This design was run with a modified .lib file in place of the original IHP SG13G2 PDK's. Gate delays, capacitances and power were changed (see the excerpt below), so these are not the results of the original IHP SG13G2. The PDK's .lef, .gds and wire RC files are unchanged.

## config.mk

```make
export PLATFORM = ihp-sg13g2
export DESIGN_NAME = filter_window_ctrl
export DESIGN_NICKNAME = d
export VERILOG_FILES = /design/src/rtl/filter_window_ctrl.sv
export SDC_FILE = /design/constraint.sdc
export NUM_CORES = 1
export LEC_CHECK = 0
export BUFFER_PORTS_ARGS = -buffer_cell sg13g2_buf_2
export CORE_MARGIN = 20
export CORE_UTILIZATION = 54
export DETAILED_ROUTE_END_ITERATION = 6
export LIB_FILES = /design/modified/sg13g2_stdcell_typ_1p20V_25C.lib
export PLACE_DENSITY = 0.82
export SYNTH_ARGS = -nofsm -noshare
export SYNTH_HDL_FRONTEND = slang
export SYNTH_SLANG_ARGS = --single-unit
```

## constraint.sdc

```tcl
create_clock -name clk -period 1.4 [get_ports clk]
set_clock_uncertainty 0.15 [all_clocks]
set_input_delay 0.28 -clock clk [delete_from_list [all_inputs] [get_ports clk]]
set_output_delay 0.28 -clock clk [all_outputs]
set_load 0.02 [all_outputs]
```

## src/rtl/filter_window_ctrl.sv

```systemverilog
// Sequencing controller for a FILTER_SIZE x FILTER_SIZE windowed image filter.
// Fetches raster pixels, drives line-buffer strobes and emits zero-padded window descriptors.
module filter_window_ctrl #(
    parameter int IMG_W       = 225,
    parameter int IMG_H       = 225,
    parameter int FILTER_SIZE = 3,
    parameter int CW          = 12
) (
    input  logic          clk,
    input  logic          rst_n,
    input  logic          i_vsync,
    input  logic          i_src_valid,
    output logic          o_src_next,
    output logic          o_lb_wr_en,
    output logic [CW-1:0] o_lb_wr_addr,
    output logic          o_lb_shift,
    output logic          o_win_valid,
    input  logic          i_sink_ready,
    output logic [CW-1:0] o_win_x,
    output logic [CW-1:0] o_win_y,
    output logic [3:0]    o_border,
    output logic          o_frame_done,
    output logic          o_busy
);
    localparam int PAD = FILTER_SIZE / 2;
    localparam logic [CW-1:0] PAD_C  = CW'(PAD);
    localparam logic [CW-1:0] W_C    = CW'(IMG_W);
    localparam logic [CW-1:0] H_C    = CW'(IMG_H);
    localparam logic [CW-1:0] W_LAST = CW'(IMG_W - 1);
    localparam logic [CW-1:0] RF_X0  = CW'(IMG_W - PAD);
    localparam logic [CW-1:0] FF_Y0  = CW'(IMG_H - PAD);

    // state        | meaning
    // S_IDLE       | waiting for a vsync falling edge
    // S_FILL       | fetching pixels, windows emitted PAD pixels behind the fetch
    // S_ROW_FLUSH  | emitting the right-hand padded windows of the current row
    // S_FRAME_FLUSH| emitting the bottom padded rows, no fetch
    // S_DONE       | one-cycle frame-done pulse
    typedef enum logic [2:0] {
        S_IDLE, S_FILL, S_ROW_FLUSH, S_FRAME_FLUSH, S_DONE
    } state_t;

    state_t        state, state_nxt;
    logic          vs_prev, vs_fall, stall, consume, fill_win;
    logic          flush_state, flush_pend, flush_load, win_load, shift_q;
    logic [CW-1:0] sx, sy, fx, fy, ld_x, ld_y;

    assign vs_fall     = vs_prev & ~i_vsync;
    assign stall       = o_win_valid & ~i_sink_ready;
    assign consume     = o_src_next & i_src_valid;
    assign fill_win    = consume & (sx >= PAD_C) & (sy >= PAD_C);
    assign flush_state = (state == S_ROW_FLUSH) | (state == S_FRAME_FLUSH);
    assign flush_pend  = (state == S_ROW_FLUSH) ? (fx < W_C) : (fy < H_C);
    assign flush_load  = flush_state & flush_pend & ~stall & ~vs_fall;
    assign win_load    = fill_win | flush_load;
    assign o_lb_shift  = shift_q;

    // Row flush keeps the row of the descriptor that was loaded on entry.
    always_comb begin
        ld_x = fx;
        ld_y = fy;
        if (state == S_FILL) begin
            ld_x = sx - PAD_C;
            ld_y = sy - PAD_C;
        end else if (state == S_ROW_FLUSH) begin
            ld_y = o_win_y;
        end
    end

    always_ff @(posedge clk or negedge rst_n) begin
        if (!rst_n) state <= S_IDLE;
        else        state <= state_nxt;
    end

    always_comb begin
        state_nxt = state;
        if (vs_fall) begin
            state_nxt = S_FILL;
        end else begin
            case (state)
                S_IDLE: state_nxt = S_IDLE;
                S_FILL: begin
                    if (consume && sx == W_LAST && sy >= PAD_C) state_nxt = S_ROW_FLUSH;
                end
                S_ROW_FLUSH: begin
                    if (!flush_pend && !stall) state_nxt = (sy == H_C) ? S_FRAME_FLUSH : S_FILL;
                end
                S_FRAME_FLUSH: begin
                    if (!flush_pend && !stall) state_nxt = S_DONE;
                end
                S_DONE:  state_nxt = S_IDLE;
                default: state_nxt = S_IDLE;
            endcase
        end
    end

    always_comb begin
        o_src_next   = (state == S_FILL) & ~stall & ~vs_fall;
        o_lb_wr_en   = o_src_next & i_src_valid;
        o_lb_wr_addr = sx;
        o_frame_done = (state == S_DONE);
        o_busy       = (state != S_IDLE);
    end

    always_ff @(posedge clk or negedge rst_n) begin
        if (!rst_n) begin
            vs_prev     <= 1'b1;
            sx          <= '0;
            sy          <= '0;
            fx          <= '0;
            fy          <= '0;
            shift_q     <= 1'b0;
            o_win_valid <= 1'b0;
            o_win_x     <= '0;
            o_win_y     <= '0;
            o_border    <= '0;
        end else begin
            vs_prev <= i_vsync;
            shift_q <= 1'b0;
            if (vs_fall) begin
                sx          <= '0;
                sy          <= '0;
                fx          <= '0;
                fy          <= '0;
                o_win_valid <= 1'b0;
            end else begin
                if (consume) begin
                    if (sx == W_LAST) begin
                        sx <= '0;
                        sy <= sy + 1'b1;
                        if (sy < PAD_C) shift_q <= 1'b1;
                    end else begin
                        sx <= sx + 1'b1;
                    end
                end
                if (flush_load) begin
                    if (state == S_FRAME_FLUSH && fx == W_LAST) begin
                        fx <= '0;
                        fy <= fy + 1'b1;
                    end else begin
                        fx <= fx + 1'b1;
                    end
                    // Starting a new bottom row means the previous one has been accepted.
                    if (state == S_FRAME_FLUSH && fx == '0 && fy != FF_Y0) shift_q <= 1'b1;
                end
                if (state == S_FILL && state_nxt == S_ROW_FLUSH) fx <= RF_X0;
                if (state == S_ROW_FLUSH && state_nxt != S_ROW_FLUSH) begin
                    shift_q <= 1'b1;
                    fx      <= '0;
                    fy      <= FF_Y0;
                end
                if (win_load) begin
                    o_win_valid <= 1'b1;
                    o_win_x     <= ld_x;
                    o_win_y     <= ld_y;
                    o_border    <= {ld_y < PAD_C, ld_y >= FF_Y0, ld_x < PAD_C, ld_x >= RF_X0};
                end else if (o_win_valid && i_sink_ready) begin
                    o_win_valid <= 1'b0;
                end
            end
        end
    end
endmodule

```

## ihp-sg13g2_excerpts/config.mk

```make
# Some lines of ihp-sg13g2/config.mk
# The design's config.mk overrides what is set with ?=.
export DONT_USE_CELLS += \
sg13g2_lgcp_1 \
sg13g2_sighold \
sg13g2_slgcp_1 \
sg13g2_dfrbp_2
export IO_PLACER_V ?= Metal2
export IO_PLACER_H ?= Metal3
export MIN_ROUTING_LAYER    ?= Metal2
export MAX_ROUTING_LAYER    ?= Metal5
```

## ihp-sg13g2_excerpts/tech.lef

```lef
# Some lines of ihp-sg13g2/lef/sg13g2_tech.lef
LAYER Metal1
  TYPE ROUTING ;
  DIRECTION HORIZONTAL ;
  PITCH 0.42 ;
  WIDTH 0.16 ;
END Metal1
LAYER Metal2
  TYPE ROUTING ;
  DIRECTION VERTICAL ;
  PITCH 0.48 ;
  WIDTH 0.20 ;
END Metal2
LAYER Metal3
  TYPE ROUTING ;
  DIRECTION HORIZONTAL ;
  PITCH 0.42 ;
  WIDTH 0.20 ;
END Metal3
LAYER Metal4
  TYPE ROUTING ;
  DIRECTION VERTICAL ;
  PITCH 0.48 ;
  WIDTH 0.20 ;
END Metal4
LAYER Metal5
  TYPE ROUTING ;
  DIRECTION HORIZONTAL ;
  PITCH 0.42 ;
  WIDTH 0.20 ;
END Metal5
# Some lines of ihp-sg13g2/lef/sg13g2_stdcell.lef
SITE CoreSite
  CLASS CORE ;
  SIZE 0.48 BY 3.78 ;
END CoreSite
```

## ihp-sg13g2_excerpts/setRC.tcl

```tcl
# Some lines of ihp-sg13g2/setRC.tcl
# Resistance in kohm and capacitance in pF, per um of wire. Final timing uses extracted values instead.
set_layer_rc -layer Metal2 -resistance 2.53519E-03 -capacitance 1.69121E-04
set_layer_rc -layer Metal3 -resistance 1.54329E-03 -capacitance 1.82832E-04
set_layer_rc -layer Metal4 -resistance 6.31424E-04 -capacitance 1.66454E-04
set_layer_rc -layer Metal5 -resistance 6.84051E-04 -capacitance 8.57431E-05
set_wire_rc -signal -resistance 2.07259E-03 -capacitance 1.73072E-04
set_wire_rc -clock -resistance 2.48603E-03 -capacitance 1.44812E-04
```

## ihp-sg13g2_excerpts/modified/cells.lib

```liberty
/* modified .lib: these are not the original PDK's values */
/* Excerpt of the modified library that the flow read. It holds, for a selection of cell families,
   the type with the most total area after synthesis of the first run. Some cells of the worst setup
   path after synthesis of the first run are included. Some of that path's arcs have their delay
   table, with only the index points near the path's slews and loads. Of an arc's conditions, only
   those that set its delay on the path are kept. The other tables are samples, cut to their first
   index points. Everything else is left out. */
/* /design/modified/sg13g2_stdcell_typ_1p20V_25C.lib (modified) */
library (sg13g2_stdcell_typ_1p20V_25C) {
  delay_model : table_lookup;
  capacitive_load_unit (1,pf);
  leakage_power_unit : "1pW";
  time_unit : "1ns";
  voltage_unit : "1V";
  nom_voltage : 1.2;
  power_lut_template (POWER_7x7ds1) {
    variable_1 : input_transition_time;
    variable_2 : total_output_net_capacitance;
  }
  lu_table_template (TIMING_DELAY_7x7ds1) {
    variable_1 : input_net_transition;
    variable_2 : total_output_net_capacitance;
  }
  power_lut_template (passive_POWER_7x1ds1) {
    variable_1 : input_transition_time;
  }
  cell (sg13g2_a21oi_1) {
    area : 9.072;
    cell_leakage_power : 61.8176;
    pin (Y) {
      direction : "output";
      function : "!((A1*A2)+B1)";
      timing () {
        related_pin : "A1";
        timing_sense : negative_unate;
        timing_type : combinational;
        cell_rise (TIMING_DELAY_7x7ds1) {
          index_1 ("0.0186, 0.0966, 0.174");
          index_2 ("0.001, 0.0234");
          values ( \
            "0.0304916, 0.116157", \
            "0.0472211, 0.137255", \
            "0.0563788, 0.154994" \
          );
        }
      }
    }
    pin (A1) {
      direction : "input";
      capacitance : 0.00286322;
    }
    pin (A2) {
      direction : "input";
      capacitance : 0.00289702;
    }
    pin (B1) {
      direction : "input";
      capacitance : 0.00273438;
    }
  }
  cell (sg13g2_and2_1) {
    area : 9.072;
    cell_leakage_power : 99.0792;
    pin (X) {
      direction : "output";
      function : "(A*B)";
    }
    pin (A) {
      direction : "input";
      capacitance : 0.0021866;
    }
    pin (B) {
      direction : "input";
      capacitance : 0.00218106;
    }
  }
  cell (sg13g2_and3_1) {
    area : 12.7008;
    pin (X) {
      direction : "output";
      function : "(A*B*C)";
      timing () {
        related_pin : "C";
        timing_sense : positive_unate;
        timing_type : combinational;
        cell_rise (TIMING_DELAY_7x7ds1) {
          index_1 ("0.0186, 0.0966");
          index_2 ("0.001, 0.0234");
          values ( \
            "0.106055, 0.183674", \
            "0.13596, 0.214251" \
          );
        }
      }
    }
    pin (A) {
      direction : "input";
      capacitance : 0.00218072;
    }
    pin (B) {
      direction : "input";
      capacitance : 0.00216239;
    }
    pin (C) {
      direction : "input";
      capacitance : 0.00216933;
    }
  }
  cell (sg13g2_and4_1) {
    area : 14.5152;
    pin (X) {
      direction : "output";
      function : "(A*B*C*D)";
      timing () {
        related_pin : "C";
        timing_sense : positive_unate;
        timing_type : combinational;
        cell_rise (TIMING_DELAY_7x7ds1) {
          index_1 ("0.0186, 0.0966");
          index_2 ("0.0234, 0.039, 0.0648");
          values ( \
            "0.225459, 0.271932, 0.346576", \
            "0.254914, 0.301716, 0.376269" \
          );
        }
      }
    }
    pin (A) {
      direction : "input";
      capacitance : 0.002038;
    }
    pin (B) {
      direction : "input";
      capacitance : 0.00214638;
    }
    pin (C) {
      direction : "input";
      capacitance : 0.00214242;
    }
    pin (D) {
      direction : "input";
      capacitance : 0.00214927;
    }
  }
  cell (sg13g2_buf_1) {
    area : 7.2576;
    cell_leakage_power : 66.1902;
    pin (X) {
      direction : "output";
      function : "A";
    }
    pin (A) {
      direction : "input";
      capacitance : 0.00205968;
    }
  }
  cell (sg13g2_buf_2) {
    area : 9.072;
    pin (X) {
      direction : "output";
      function : "A";
      timing () {
        related_pin : "A";
        timing_sense : positive_unate;
        timing_type : combinational;
        cell_rise (TIMING_DELAY_7x7ds1) {
          index_1 ("0.0186, 0.0966, 0.174");
          index_2 ("0.001, 0.0468");
          values ( \
            "0.0386871, 0.0870794", \
            "0.0645208, 0.113659", \
            "0.0812358, 0.131396" \
          );
        }
      }
    }
    pin (A) {
      direction : "input";
      capacitance : 0.00238353;
    }
  }
  cell (sg13g2_dfrbpq_1) {
    area : 48.9888;
    cell_leakage_power : 270.573;
    pin (Q) {
      direction : "output";
      function : "IQ";
      timing () {
        related_pin : "CLK";
        timing_sense : non_unate;
        timing_type : rising_edge;
        cell_rise (TIMING_DELAY_7x7ds1) {
          index_1 ("0.0186, 0.0966");
          index_2 ("0.001, 0.0234");
          values ( \
            "0.129739, 0.183891", \
            "0.160923, 0.215553" \
          );
        }
      }
    }
    pin (CLK) {
      direction : "input";
      capacitance : 0.00238192;
      internal_power () {
        rise_power (passive_POWER_7x1ds1) {
          index_1 ("0.0186, 0.0966, 0.174");
          values ( \
            "0.0138085, 0.0133256, 0.0133586" \
          );
        }
      }
    }
    pin (D) {
      direction : "input";
      capacitance : 0.00122087;
    }
    pin (RESET_B) {
      direction : "input";
      capacitance : 0.00437453;
    }
    ff (IQ,IQN) {
      clear : "RESET_B'";
      clocked_on : "CLK";
      next_state : "D";
    }
  }
  cell (sg13g2_inv_1) {
    area : 5.4432;
    cell_leakage_power : 29.6115;
    pin (Y) {
      direction : "output";
      function : "!(A)";
      timing () {
        related_pin : "A";
        timing_sense : negative_unate;
        timing_type : combinational;
        cell_rise (TIMING_DELAY_7x7ds1) {
          index_1 ("0.0186, 0.0966, 0.174");
          index_2 ("0.001, 0.0234");
          values ( \
            "0.0205647, 0.0848969", \
            "0.0398334, 0.127379", \
            "0.0494593, 0.16103" \
          );
        }
      }
    }
    pin (A) {
      direction : "input";
      capacitance : 0.0029248;
    }
  }
  cell (sg13g2_mux2_1) {
    area : 18.144;
    cell_leakage_power : 187.218;
    pin (X) {
      direction : "output";
      function : "(!S*A0)+(S*A1)";
      timing () {
        related_pin : "A0";
        timing_sense : positive_unate;
        timing_type : combinational;
        cell_rise (TIMING_DELAY_7x7ds1) {
          index_1 ("0.0186, 0.0966, 0.174");
          index_2 ("0.001, 0.0234, 0.039");
          values ( \
            "0.06221, 0.117818, 0.152772", \
            "0.0901744, 0.146045, 0.181074", \
            "0.109204, 0.165778, 0.20092" \
          );
        }
      }
      internal_power () {
        related_pin : "S";
        rise_power (POWER_7x7ds1) {
          index_1 ("0.0186, 0.0966, 0.174");
          index_2 ("0.001, 0.0234, 0.039");
          values ( \
            "0.0120721, 0.0125783, 0.0126149", \
            "0.0119506, 0.0124312, 0.0125088", \
            "0.0119091, 0.0122955, 0.0123774" \
          );
        }
      }
    }
    pin (A0) {
      direction : "input";
      capacitance : 0.00216883;
    }
    pin (A1) {
      direction : "input";
      capacitance : 0.00225;
    }
    pin (S) {
      direction : "input";
      capacitance : 0.00393924;
    }
  }
  cell (sg13g2_nand2_1) {
    area : 7.2576;
    cell_leakage_power : 47.9349;
    pin (Y) {
      direction : "output";
      function : "!(A*B)";
      timing () {
        related_pin : "A";
        timing_sense : negative_unate;
        timing_type : combinational;
        cell_rise (TIMING_DELAY_7x7ds1) {
          index_1 ("0.0186, 0.0966, 0.174");
          index_2 ("0.001, 0.0234, 0.039");
          values ( \
            "0.0168113, 0.0642766, 0.096271", \
            "0.0323421, 0.0958396, 0.128975", \
            "0.0400927, 0.120848, 0.157941" \
          );
        }
      }
    }
    pin (A) {
      direction : "input";
      capacitance : 0.00331882;
    }
    pin (B) {
      direction : "input";
      capacitance : 0.00342484;
    }
  }
  cell (sg13g2_nor2_1) {
    area : 7.2576;
    cell_leakage_power : 35.6571;
    pin (Y) {
      direction : "output";
      function : "!(A+B)";
      timing () {
        related_pin : "B";
        timing_sense : negative_unate;
        timing_type : combinational;
        cell_fall (TIMING_DELAY_7x7ds1) {
          index_1 ("0.0186, 0.0966, 0.174");
          index_2 ("0.001, 0.0234");
          values ( \
            "0.0166734, 0.0560429", \
            "0.0328293, 0.0910336", \
            "0.0414531, 0.117159" \
          );
        }
      }
      internal_power () {
        related_pin : "B";
        rise_power (POWER_7x7ds1) {
          index_1 ("0.0186, 0.0966, 0.174");
          index_2 ("0.001, 0.0234");
          values ( \
            "0.00259791, 0.00308382", \
            "0.00250089, 0.00278923", \
            "0.0026801, 0.00276351" \
          );
        }
      }
    }
    pin (A) {
      direction : "input";
      capacitance : 0.00255417;
    }
    pin (B) {
      direction : "input";
      capacitance : 0.00245201;
    }
  }
  cell (sg13g2_o21ai_1) {
    area : 9.072;
    cell_leakage_power : 55.7216;
    pin (Y) {
      direction : "output";
      function : "!((A1+A2)*B1)";
      timing () {
        related_pin : "A1";
        timing_sense : negative_unate;
        timing_type : combinational;
        cell_rise (TIMING_DELAY_7x7ds1) {
          index_1 ("0.0186, 0.0966, 0.174");
          index_2 ("0.001, 0.0234, 0.039");
          values ( \
            "0.0427786, 0.143121, 0.21183", \
            "0.0610229, 0.16386, 0.23275", \
            "0.0728858, 0.18161, 0.250751" \
          );
        }
      }
    }
    pin (A1) {
      direction : "input";
      capacitance : 0.00364127;
    }
    pin (A2) {
      direction : "input";
      capacitance : 0.00360785;
    }
    pin (B1) {
      direction : "input";
      capacitance : 0.0034664;
    }
  }
  cell (sg13g2_or2_1) {
    area : 9.072;
    cell_leakage_power : 67.788;
    pin (X) {
      direction : "output";
      function : "(A+B)";
      timing () {
        related_pin : "A";
        timing_sense : positive_unate;
        timing_type : combinational;
        cell_rise (TIMING_DELAY_7x7ds1) {
          index_1 ("0.0186, 0.0966, 0.174");
          index_2 ("0.001, 0.0234");
          values ( \
            "0.030438, 0.0660641", \
            "0.0505064, 0.0864151", \
            "0.0634484, 0.0998266" \
          );
        }
      }
    }
    pin (A) {
      direction : "input";
      capacitance : 0.00207375;
    }
    pin (B) {
      direction : "input";
      capacitance : 0.00192958;
    }
  }
  cell (sg13g2_xnor2_1) {
    area : 14.5152;
    cell_leakage_power : 83.7498;
    pin (Y) {
      direction : "output";
      function : "!(A^B)";
      timing () {
        related_pin : "B";
        timing_sense : positive_unate;
        timing_type : combinational;
        when : "A";
        cell_rise (TIMING_DELAY_7x7ds1) {
          index_1 ("0.0186, 0.0966");
          index_2 ("0.001, 0.0234, 0.039");
          values ( \
            "0.0544575, 0.107917, 0.142163", \
            "0.0802648, 0.13493, 0.169494" \
          );
        }
      }
    }
    pin (A) {
      direction : "input";
      capacitance : 0.00522826;
    }
    pin (B) {
      direction : "input";
      capacitance : 0.00473213;
    }
  }
}
```

(results with the modified .lib)
The excerpt's cells in the synthesized netlist of the first run
{ "synth_cell_usage": {"columns": ["cell_type", "n", "total_area_um2"], "rows": [
  ["dfrbpq_1", 82, 4017.1],
  ["nor2_1", 63, 457.2],
  ["mux2_1", 20, 362.9],
  ["o21ai_1", 40, 362.9],
  ["xnor2_1", 25, 362.9],
  ["nand2_1", 47, 341.1],
  ["a21oi_1", 29, 263.1],
  ["buf_1", 31, 225.0],
  ["and2_1", 17, 154.2],
  ["buf_2", 17, 154.2],
  ["inv_1", 20, 108.9],
  ["and3_1", 8, 101.6],
  ["or2_1", 7, 63.5],
  ["and4_1", 3, 43.5],
  ["other types (22)", 156, 1895.8],
  ["total", 565, 8913.9]
]} }

Worst setup path after synthesis of the first run, arc by arc
Ideal clock, no wire load.
{ "synth_path_start": {"path_kind": "input to register", "port_arrival_ns": 0.2800} }
{ "synth_path_arcs": {"columns": ["cell_type", "arc", "edge_in_out", "input_slew_ns", "fanout", "load_pF", "cell_delay_ns"], "rows": [
  ["or2_1", "A to X", "rise to rise", 0.0000, 1, 0.0024, 0.0279],
  ["buf_2", "A to X", "rise to rise", 0.0112, 7, 0.0214, 0.0578],
  ["and4_1", "C to X", "rise to rise", 0.0375, 3, 0.0244, 0.2356],
  ["and4_1", "B to X", "rise to rise", 0.1241, 1, 0.0024, 0.1759],
  ["buf_2", "A to X", "rise to rise", 0.0391, 4, 0.0141, 0.0594],
  ["and3_1", "C to X", "rise to rise", 0.0284, 1, 0.0079, 0.1338],
  ["buf_8", "A to X", "rise to rise", 0.0527, 6, 0.0211, 0.0554],
  ["and3_1", "C to X", "rise to rise", 0.0177, 1, 0.0048, 0.1187],
  ["xnor2_1", "B to Y", "rise to rise", 0.0402, 1, 0.0025, 0.0652],
  ["nor2_1", "B to Y", "rise to fall", 0.0438, 1, 0.0012, 0.0224]
]} }
{ "synth_capture": {"t_arrival_ns": 1.2321, "t_required_ns": 1.1522, "slack_ns": -0.0799} }

(results with the modified .lib)
==> metrics, run 1 <==
outcome finished with violations; failing checks fanout limit; wl on Metal2 9210 um; R2R cell count 8; cell with the most instances after synthesis dfrbpq_1; Crit Path Category flip-flop to primary output; Die Area 28400 um^2; CTS tree done; f_max 742 MHz; pwr/cell area roughly 830 nW/um^2; antenna violations before repair 0; DR WL Metal3 around 7200 um; post-synthesis sequential area ratio 45.1%; clock buffer depth 2; worst slew pin tran 0.290 ns; worst r2r src fy[4]$_DFFE_PN0P_; CP endpoint kind primary output; setup slack, reg-to-reg 0.07 ns; most instantiated cells after synthesis dfrbpq_1 (82), nor2_1 (63), nand2_1 (47); Vias/cell 6.40; top sig layer Metal4; Syn Inst Count about 570; Tmin final 1.35 ns; diode count 0; Ys Warns 1; Syn Std Cell Area about 8900 um^2; vias in the first global route 4170; Worst Path Max Fanout 7; Primary FF master, synth dfrbpq_1; final setup fails 0; DRC violations left 0; leakage 236 nW; Worst VDD drop 17100 uV; Avg Cell Area, Syn around 16 um^2; largest net degree at the start of global routing 17; Setup crit start kind flip-flop; share of layout cells above drive strength 1 15.7%; # clock sinks 82; root buf cell buf_4; ANT nets after route 0; hold violation count in the final report 0; # rows 33; Placer Congestion 0.511; dominant cell type by area after synthesis dfrbpq_1; number of CTS-inserted buffers 17; DRT iter0 DRCs 283; Critical path origin state[1]$_DFF_PN0_; Yosys reg bits 82; DR pass1 iterations 4; Fin Hold WS 0.0666 ns; Area contributors post-synth dfrbpq_1 (45%), nor2_1 (5.1%), mux2_1 (4.1%); Metal4 Routed Length between 1000 and 1500 um; initial core utilization about 56%; Top Ports 51; Die X 168 um; Buffers on Ports 50; max-cap viol count 0; Max Slew Vio Count 0; Yosys top cell area share 45.1%; syn_nets 570; final WL between 15000 and 20000 um; total chip power a little over 0.008 W; Tap Cells 0; Final nets 668; Core ar. between 15000 and 20000 um^2; Req. time, crit path slightly below 1 ns; max-fanout violation count 1; first-pass GRT wire length 27200 um; Yosys cell types 36; worst skew pair latency 0.22 ns; worst endpoint data arrival time 0.92 ns; P&R area growth vs syn 12.2%; setup tns final 0 ns; grt ovf 0; Worst Setup EP o_lb_wr_en; DR vias 4318; Reg2Reg Capture Point fx[11]$_DFFE_PN0P_; Final HPWL DP about 14000 um; WL per Instance 25.8 um; Slew HR 88.4%; clk slew on worst S/H paths around 0.020 ns; H-tree levels 4; Hold Crit Depth 2; global-route usage over all layers under 10%; Die Ht ~170 um; Hold/Removal Path Class flip-flop to flip-flop; Tcrit/Tclk final between 90% and 100%; Final Cell Area 10000 um^2; dpl cell area approximately 9400 um^2
final cells by class:
| type | count | area, um^2 |
|---|---|---|
| fill | 811 | 5990 |
| multi-input combinational | 403 | 4180 |
| sequential | 82 | 4020 |
| timing repair buffer | 139 | 1170 |
| clock buffer | 31 | 519 |
| inverter | 20 | 109 |
cells by family (layout without fill, tap and decap cells):
kind of cell / after synthesis / after routing / share of synthesized area, %
buf+inv: 80 / 190 / 8.18
compound gates: 91 / 91 / 10.1
simple gates: 246 / 246 / 25.1
xor+xnor: 46 / 46 / 7.49
flops: 82 / 82 / 45.1
mux: 20 / 20 / 4.07
flip-flops by register name, indices dropped and copies added (netlist names):
signal	count
o_win_valid	1
o_win_y	12
fy	12
o_lb_wr_addr	12
sy	12
fx	12
vs_prev	1
o_win_x	12
state	3
o_border	4
o_lb_shift	1
what timing repair did:
action / 4_1_cts / 5_1_grt
gates resized for setup: 4 / 4
hold buffers: 1 / 0
endpoints found under the hold margin: 1 / 0
pin swaps: 0 / 6
setup endpoints to repair: 1 / 29
setup buffers: 1 / 9
worst min path at each step:
stage                                 from                      to  slack (ns)
floorplan                fy[9]$_DFFE_PN0P_       fy[9]$_DFFE_PN0P_        0.07
global placement    o_win_x[9]$_DFFE_PN0P_  o_win_x[9]$_DFFE_PN0P_        0.06
detailed placement  o_win_x[9]$_DFFE_PN0P_  o_win_x[9]$_DFFE_PN0P_        0.06
CTS                                  rst_n       fy[7]$_DFFE_PN0P_        0.07
global route                         rst_n       fy[7]$_DFFE_PN0P_        0.06
finish              o_win_x[9]$_DFFE_PN0P_  o_win_x[9]$_DFFE_PN0P_        0.07
metrics by stage:
stage | setup slack (ns) | std cells | utilization [%]
CTS | 0.0136 | 666 | 62.0
global placement | 0.0343 | 633 | 58.6
floorplan | -0.00980 | 565 | -
finish | 0.0520 | 675 | 62.5
detailed placement | -0.00751 | 633 | 58.6
global route | -0.00682 | 675 | 62.5
placed cells by master (no fill, tap or decap), drive strengths merged, types with 7 or more instances in the layout:
cell type,Yosys,final
buf,60,169
dfrbpq,82,82
nor2,64,64
nand2,48,48
o21ai,40,40
a21oi,29,29
nand3,28,28
xnor2,25,25
xor2,21,21
inv,20,20
mux2,20,20
nor3,17,17
and2,17,17
nand4,14,14
nor4,14,14
a21o,10,10
nand2b,10,10
and3,8,8
or2,7,7
a22oi,7,7
where the power goes:
part	switching, W	total (W)	internal, W
clock	0.000585	0.00239	0.00181
combinational	0.000620	0.00133	0.000709
sequential	0.000125	0.00455	0.00442
critical path, cell delays in order (launching register included):
cell	delay, ns
dfrbpq_2	0.17
inv_1	0.06
and4_2	0.20
and2_2	0.12
buf_4	0.08
buf_2	0.07
routing by layer:
| metal | global-route usage [%] | up-vias |
|---|---|---|
| Metal1 | - | 2184 |
| Metal2 | 22.2 | 1959 |
| Metal3 | 12.2 | 175 |
| Metal4 | 0.661 | 0 |
| Metal5 | 0 | - |
(Power assumes the default switching activity.)
==> inputs of run 2 (changes only) <==
--- a/config.mk
+++ b/config.mk
@@ -10,7 +10,7 @@
 export CORE_UTILIZATION = 54
 export DETAILED_ROUTE_END_ITERATION = 6
 export LIB_FILES = /design/modified/sg13g2_stdcell_typ_1p20V_25C.lib
-export PLACE_DENSITY = 0.82
+export PLACE_DENSITY = 0.89
 export SYNTH_ARGS = -nofsm -noshare
 export SYNTH_HDL_FRONTEND = slang
 export SYNTH_SLANG_ARGS = --single-unit
(results with the modified .lib)
==> metrics, run 2 (same netlist as run 1, synthesis figures left out) <==
Top Ports 51 (unchanged); Die Ht 168 um (unchanged); Die Area 28400 um^2 (unchanged); outcome finished with violations; leakage 238 nW (+1.1%); Logic pwr share 16.1% (about the same); setup tns final 0 ns (unchanged); sequential share of power 54.8% (-0.2 points); antenna violations before repair 0 (unchanged); dpl cell area 9360 um^2 (-0.15%); Req. time, crit path 0.97 ns (about the same); DRC violations left 0 (unchanged); Sw Ratio 16.5% (+0.45 points); # rows 33 (unchanged); Tap Cells 0 (unchanged); WL per Instance 27.2 um (+5.5%); Worst Path Max Fanout 6 (-1); setup slack, reg-to-reg 0.05 ns (-0.02 ns); root buf cell buf_4; largest net degree at the start of global routing 17 (unchanged); first-pass GRT wire length 28100 um (+3.3%); Max Slew Vio Count 0 (unchanged); CP delay by family, top simple AND/OR/NAND/NOR gates; P&R area growth vs syn 11.5%; CTS tree done; Setup crit start kind flip-flop; Placer Congestion 0.535 (+4.6%); f_max 732 MHz (-1.4%); Final Cell Area 9940 um^2 (-0.62%); slowest stage cell on the critical path and4_2; grt ovf 0 (unchanged); final setup fails 0 (unchanged); max-cap viol count 0 (unchanged); Crit Path Category flip-flop to primary output; Core ar. 16000 um^2 (unchanged); Slowest Stage Delay on Critical Path 0.18 ns (-0.02 ns); Pint 0.00692 W (-0.30%); Final HPWL DP 14100 um (+3.5%); global-route usage over all layers 8.63% (+0.19 points); worst skew pair latency 0.22 ns (about the same); hold violation count in the final report 0 (unchanged); Die X 168 um (unchanged); commonest cells after routing, fill and taps aside dfrbpq_1 (79), buf_2 (73), buf_1 (67); max-fanout violation count 1 (unchanged); Min-Delay Startpoint i_vsync; H-tree levels 4 (unchanged); worst endpoint data arrival time 0.94 ns (+0.02 ns); Tmin final 1.37 ns (+0.0187 ns); DR pass1 iterations 5 (+1); CP endpoint kind primary output; # clock sinks 82 (unchanged); Buffers on Ports 50 (unchanged); Critical path origin state[0]$_DFF_PN0_; Final nets 660 (-1.2%); Vias/cell 6.69 (+4.6%); Critical Path, Cell by Cell nor2b_2, and4_2, buf_1, and2_1, buf_4, buf_2; Slew HR 91.2% (+2.8 points); DRT iter0 DRCs 346 (+22%); ANT nets after route 0 (unchanged); clock buffer depth 2 (unchanged); clk slew on worst S/H paths 0.02 ns (about the same); total chip power 0.00829 W (+0.24%); number of CTS-inserted buffers 17 (unchanged); sw power 0.00137 W (+3.0%); Clk pwr share 29.1% (+0.2 points); pwr/cell area 834 nW/um^2 (+0.86%); diode count 0 (unchanged); worst slew pin tran 0.220 ns (-0.0698 ns); initial core utilization 55.8% (unchanged); Hold/Removal Path Class input pin to flip-flop; Tcrit/Tclk final 97.6% (+1.3 points); CTS Hold Bufs 0 (-1); final WL 18200 um (+4.2%); share of layout cells above drive strength 1 16.8% (+1.1 points); Worst VDD drop 9700 uV (-43%); vias in the first global route 4221 (+1.2%); DR vias 4464 (+3.4%); worst path buffer plus inverter count 3 (unchanged); most common cell after layout, fill and taps aside dfrbpq_1; worst r2r src o_lb_wr_addr[1]$_DFFE_PN0P_; failing checks fanout limit
[run 2: power by group through the flow]
stage | Sequential, W | Combinational (W) | Clock (W)
3_5_place_dp | 0.00457 | 0.00128 | 0
2_1_floorplan | 0.00468 | 0.000771 | 0
5_1_grt | 0.00456 | 0.00143 | 0.00251
6_report | 0.00454 | 0.00134 | 0.00241
4_1_cts | 0.00454 | 0.00129 | 0.00242
3_3_place_gp | 0.00455 | 0.00124 | 0
[run 2: path summary, 6_finish.rpt]
| kind | depth (start not counted) | end |
|---|---|---|
| worst max-delay path | 6 | o_lb_wr_en |
| worst min-delay path | 2 | vs_prev$_DFF_PN1_ |
| worst max register to register | 7 | sy[11]$_DFFE_PN0P_ |
| worst min register to register | 2 | o_border[3]$_DFFE_PN0P_ |
| max in group asynchronous | 4 | fx[4]$_DFFE_PN0P_ |
| min in group asynchronous | 1 | o_win_y[9]$_DFFE_PN0P_ |
[run 2: routing by layer]
metal / up-vias / wire, um / GRT usage [%]
Metal3: 225 / 7560 / 12.8
Metal1: 2160 / - / -
Metal2: 2079 / 9540 / 23.0
Metal5: - / 0 / 0
Metal4: 0 / 1060 / 0.0322
[run 2: through the flow]
stage,hold slack [ns],utilization [%],std cells,setup WS [ns]
2_1_floorplan,0.0745,-,565,-0.00980
3_3_place_gp,0.0608,58.5,630,0.00431
3_5_place_dp,0.0638,58.5,630,-0.0393
4_1_cts,0.00432,61.8,662,0.0144
5_1_grt,0.00862,62.2,667,-0.00483
6_report,0.0111,62.2,667,0.0334
[run 2: final cells by class]
cell class	count	area (um^2)
inverter	20	111
timing repair buffer	131	1100
clock buffer	31	519
fill	805	6050
multi-input combinational	403	4180
sequential	82	4020
[run 2: repair_timing]
item	4_1_cts	5_1_grt
gates resized for setup	1	6
pin swaps	0	5
setup buffers	1	5
setup endpoints to repair	1	13
endpoints found under the hold margin	0	0
==> inputs of run 3 (changes only) <==
--- a/config.mk
+++ b/config.mk
@@ -5,12 +5,14 @@
 export SDC_FILE = /design/constraint.sdc
 export NUM_CORES = 1
 export LEC_CHECK = 0
+export ABC_CLOCK_PERIOD_IN_PS = 1400
 export BUFFER_PORTS_ARGS = -buffer_cell sg13g2_buf_2
 export CORE_MARGIN = 20
 export CORE_UTILIZATION = 54
+export CTS_BUF_LIST = sg13g2_buf_16
 export DETAILED_ROUTE_END_ITERATION = 6
 export LIB_FILES = /design/modified/sg13g2_stdcell_typ_1p20V_25C.lib
-export PLACE_DENSITY = 0.89
+export PLACE_DENSITY = 0.78
 export SYNTH_ARGS = -nofsm -noshare
 export SYNTH_HDL_FRONTEND = slang
 export SYNTH_SLANG_ARGS = --single-unit
(results with the modified .lib)
==> metrics, run 3 (same netlist as run 1, synthesis figures left out) <==
first-pass GRT wire length 27600 um (-1.8%); Tmin final 1.34 ns (-0.0263 ns); Die Area 28400 um^2 (unchanged); Final nets 667 (+1.1%); slowest stage cell on the critical path and4_2; Slew HR 90.2% (-1.1 points); # rows 33 (unchanged); DR pass1 iterations 4 (-1); Buffers on Ports 50 (unchanged); Critical Path, Cell by Cell buf_2, nand2b_2, and4_2, buf_1, and2_1, buf_4, buf_2; final std cells w/o fill 674 (+1.0%); Worst VDD drop 18100 uV (+87%); leakage 227 nW (-4.5%); Hold/Removal Path Class flip-flop to flip-flop; DRT iter0 DRCs 321 (-7.2%); diode count 0 (unchanged); setup slack, reg-to-reg 0.10 ns (+0.05 ns); vias in the first global route 4225 (+0.095%); Tcrit/Tclk final 95.7% (-1.9 points); Top Ports 51 (unchanged); CP delay by family, top simple AND/OR/NAND/NOR gates; Placer Congestion 0.520 (-2.8%); worst path buffer plus inverter count 4 (+1); number of CTS-inserted buffers 17 (unchanged); Crit Path Category input pin to primary output; failing checks fanout limit; Die X 168 um (unchanged); Core ar. 16000 um^2 (unchanged); Final HPWL DP 13600 um (-3.7%); initial core utilization 55.8% (unchanged); CTS tree done; Worst Setup EP o_lb_wr_en; worst endpoint data arrival time 0.91 ns (-0.03 ns); global-route usage over all layers 8.45% (-0.18 points); outcome finished with violations; clk slew on worst S/H paths 0.01 ns (about the same); Worst path most repeated cell buf_2; CP endpoint kind primary output; CTS Hold Bufs 0 (unchanged); H-tree levels 4 (unchanged); Setup crit start kind input pin; commonest cells after routing, fill and taps aside dfrbpq_1 (81), buf_1 (79), nor2_1 (63); f_max 746 MHz (+2.0%); worst slew pin tran 0.246 ns (+0.0264 ns); total chip power 0.00968 W (+17%); # clock sinks 82 (unchanged); final WL 17300 um (-4.8%); Max Slew Vio Count 0 (unchanged); Worst Path Max Fanout 7 (+1); grt ovf 0 (unchanged); Fin Hold WS 0.0669 ns (+0.0557 ns); # fillers 826 (+2.6%); pwr/cell area 944 nW/um^2 (+13%); clock buffer depth 2 (unchanged); worst r2r src o_lb_wr_addr[1]$_DFFE_PN0P_; antenna violations before repair 0 (unchanged); R2R cell count 7 (unchanged); Placed Cells 638 (+1.3%); fin util 64.2% (+2.0 points); Vias/cell 6.40 (-4.3%); DR vias 4316 (-3.3%); Critical path origin i_sink_ready; Final Cell Area 10300 um^2 (+3.3%); Req. time, crit path 0.97 ns (about the same); WL per Instance 25.7 um (-5.8%); root buf cell buf_16; P&R area growth vs syn 15.1%; most common cell after layout, fill and taps aside dfrbpq_1; Slowest Stage Delay on Critical Path 0.19 ns (about the same); largest net degree at the start of global routing 17 (unchanged); share of layout cells above drive strength 1 13.1% (-3.7 points); Tap Cells 0 (unchanged); worst skew pair latency 0.14 ns (-0.08 ns); max-cap viol count 0 (unchanged); max-fanout violation count 1 (unchanged); Die Ht 168 um (unchanged); Levels on crit path 7 (+1); ANT nets after route 0 (unchanged); dpl cell area 9370 um^2 (+0.17%); DRC violations left 0 (unchanged); hold violation count in the final report 0 (unchanged); final setup fails 0 (unchanged); Reg2Reg Capture Point o_lb_wr_addr[11]$_DFFE_PN0P_
==> run 3: cell types whose count changed in the layout (fill, tap and decap cells not counted), moves of 2 or more <==
cell,before,now
buf_16,0,17
buf_8,17,0
buf_2,73,57
inv_1,19,34
buf_1,67,79
buf_4,5,2
dfrbpq_1,79,81
dfrbpq_2,3,1
==> run 3: worst register-to-register path, stage delays in order (launching register included) <==
cell	delay, ns
dfrbpq_1	0.18
and2_1	0.16
nand4_1	0.17
nor4_2	0.11
and3_1	0.20
nand3_1	0.09
xor2_1	0.09
nor2_1	0.04
==> run 3: final cells by class <==
class,count,area (um^2),share of cell area [%]
clock inverters,14,76.2,0.742
inverters,20,109,1.06
repair buffers,138,1120,10.9
clock buffers,17,771,7.51
flip-flops and latches,82,4020,39.2
multi-input cells,403,4170,40.6
==> run 3: metal layers <==
layer   routed length [um]  GRT usage (%)  part of all wire, %  vias up
Metal5                   0              0                    0        -
Metal2                9240           22.8                   53     1985
Metal3                7310           12.3                   42      150
Metal4                 744              0                  4.3        0
Metal1                   -              -                    -     2181
==> run 3: worst min path at each step <==
stage / from / to / slack [ns] / depth (start not counted)
floorplan: fy[9]$_DFFE_PN0P_ / fy[9]$_DFFE_PN0P_ / 0.07 / 2
global placement: o_win_x[9]$_DFFE_PN0P_ / o_win_x[9]$_DFFE_PN0P_ / 0.06 / 2
detailed placement: o_win_x[9]$_DFFE_PN0P_ / o_win_x[9]$_DFFE_PN0P_ / 0.06 / 2
CTS: o_win_x[9]$_DFFE_PN0P_ / o_win_x[9]$_DFFE_PN0P_ / 0.07 / 2
global route: o_win_x[9]$_DFFE_PN0P_ / o_win_x[9]$_DFFE_PN0P_ / 0.07 / 2
finish: o_win_x[9]$_DFFE_PN0P_ / o_win_x[9]$_DFFE_PN0P_ / 0.07 / 2
==> run 3: per-stage QoR <==
stage	setup TNS, ns	setup slack, ns
3_5_place_dp	-0.0243	-0.0120
6_report	0	0.0596
5_1_grt	-0.0202	-0.0133
2_1_floorplan	-0.0157	-0.00980
4_1_cts	0	0.0110
3_3_place_gp	0	0.00301
==> run 3: repair_timing <==
action | CTS | global route
setup endpoints to repair | 0 | 18
endpoints found under the hold margin | 0 | 0
gates resized for setup | 0 | 4
setup buffers | 0 | 5
==> run 3: power breakdown <==
| group | switching [W] | internal (W) |
|---|---|---|
| clock | 0.000732 | 0.00310 |
| combinational | 0.000622 | 0.000687 |
| sequential | 0.000120 | 0.00443 |
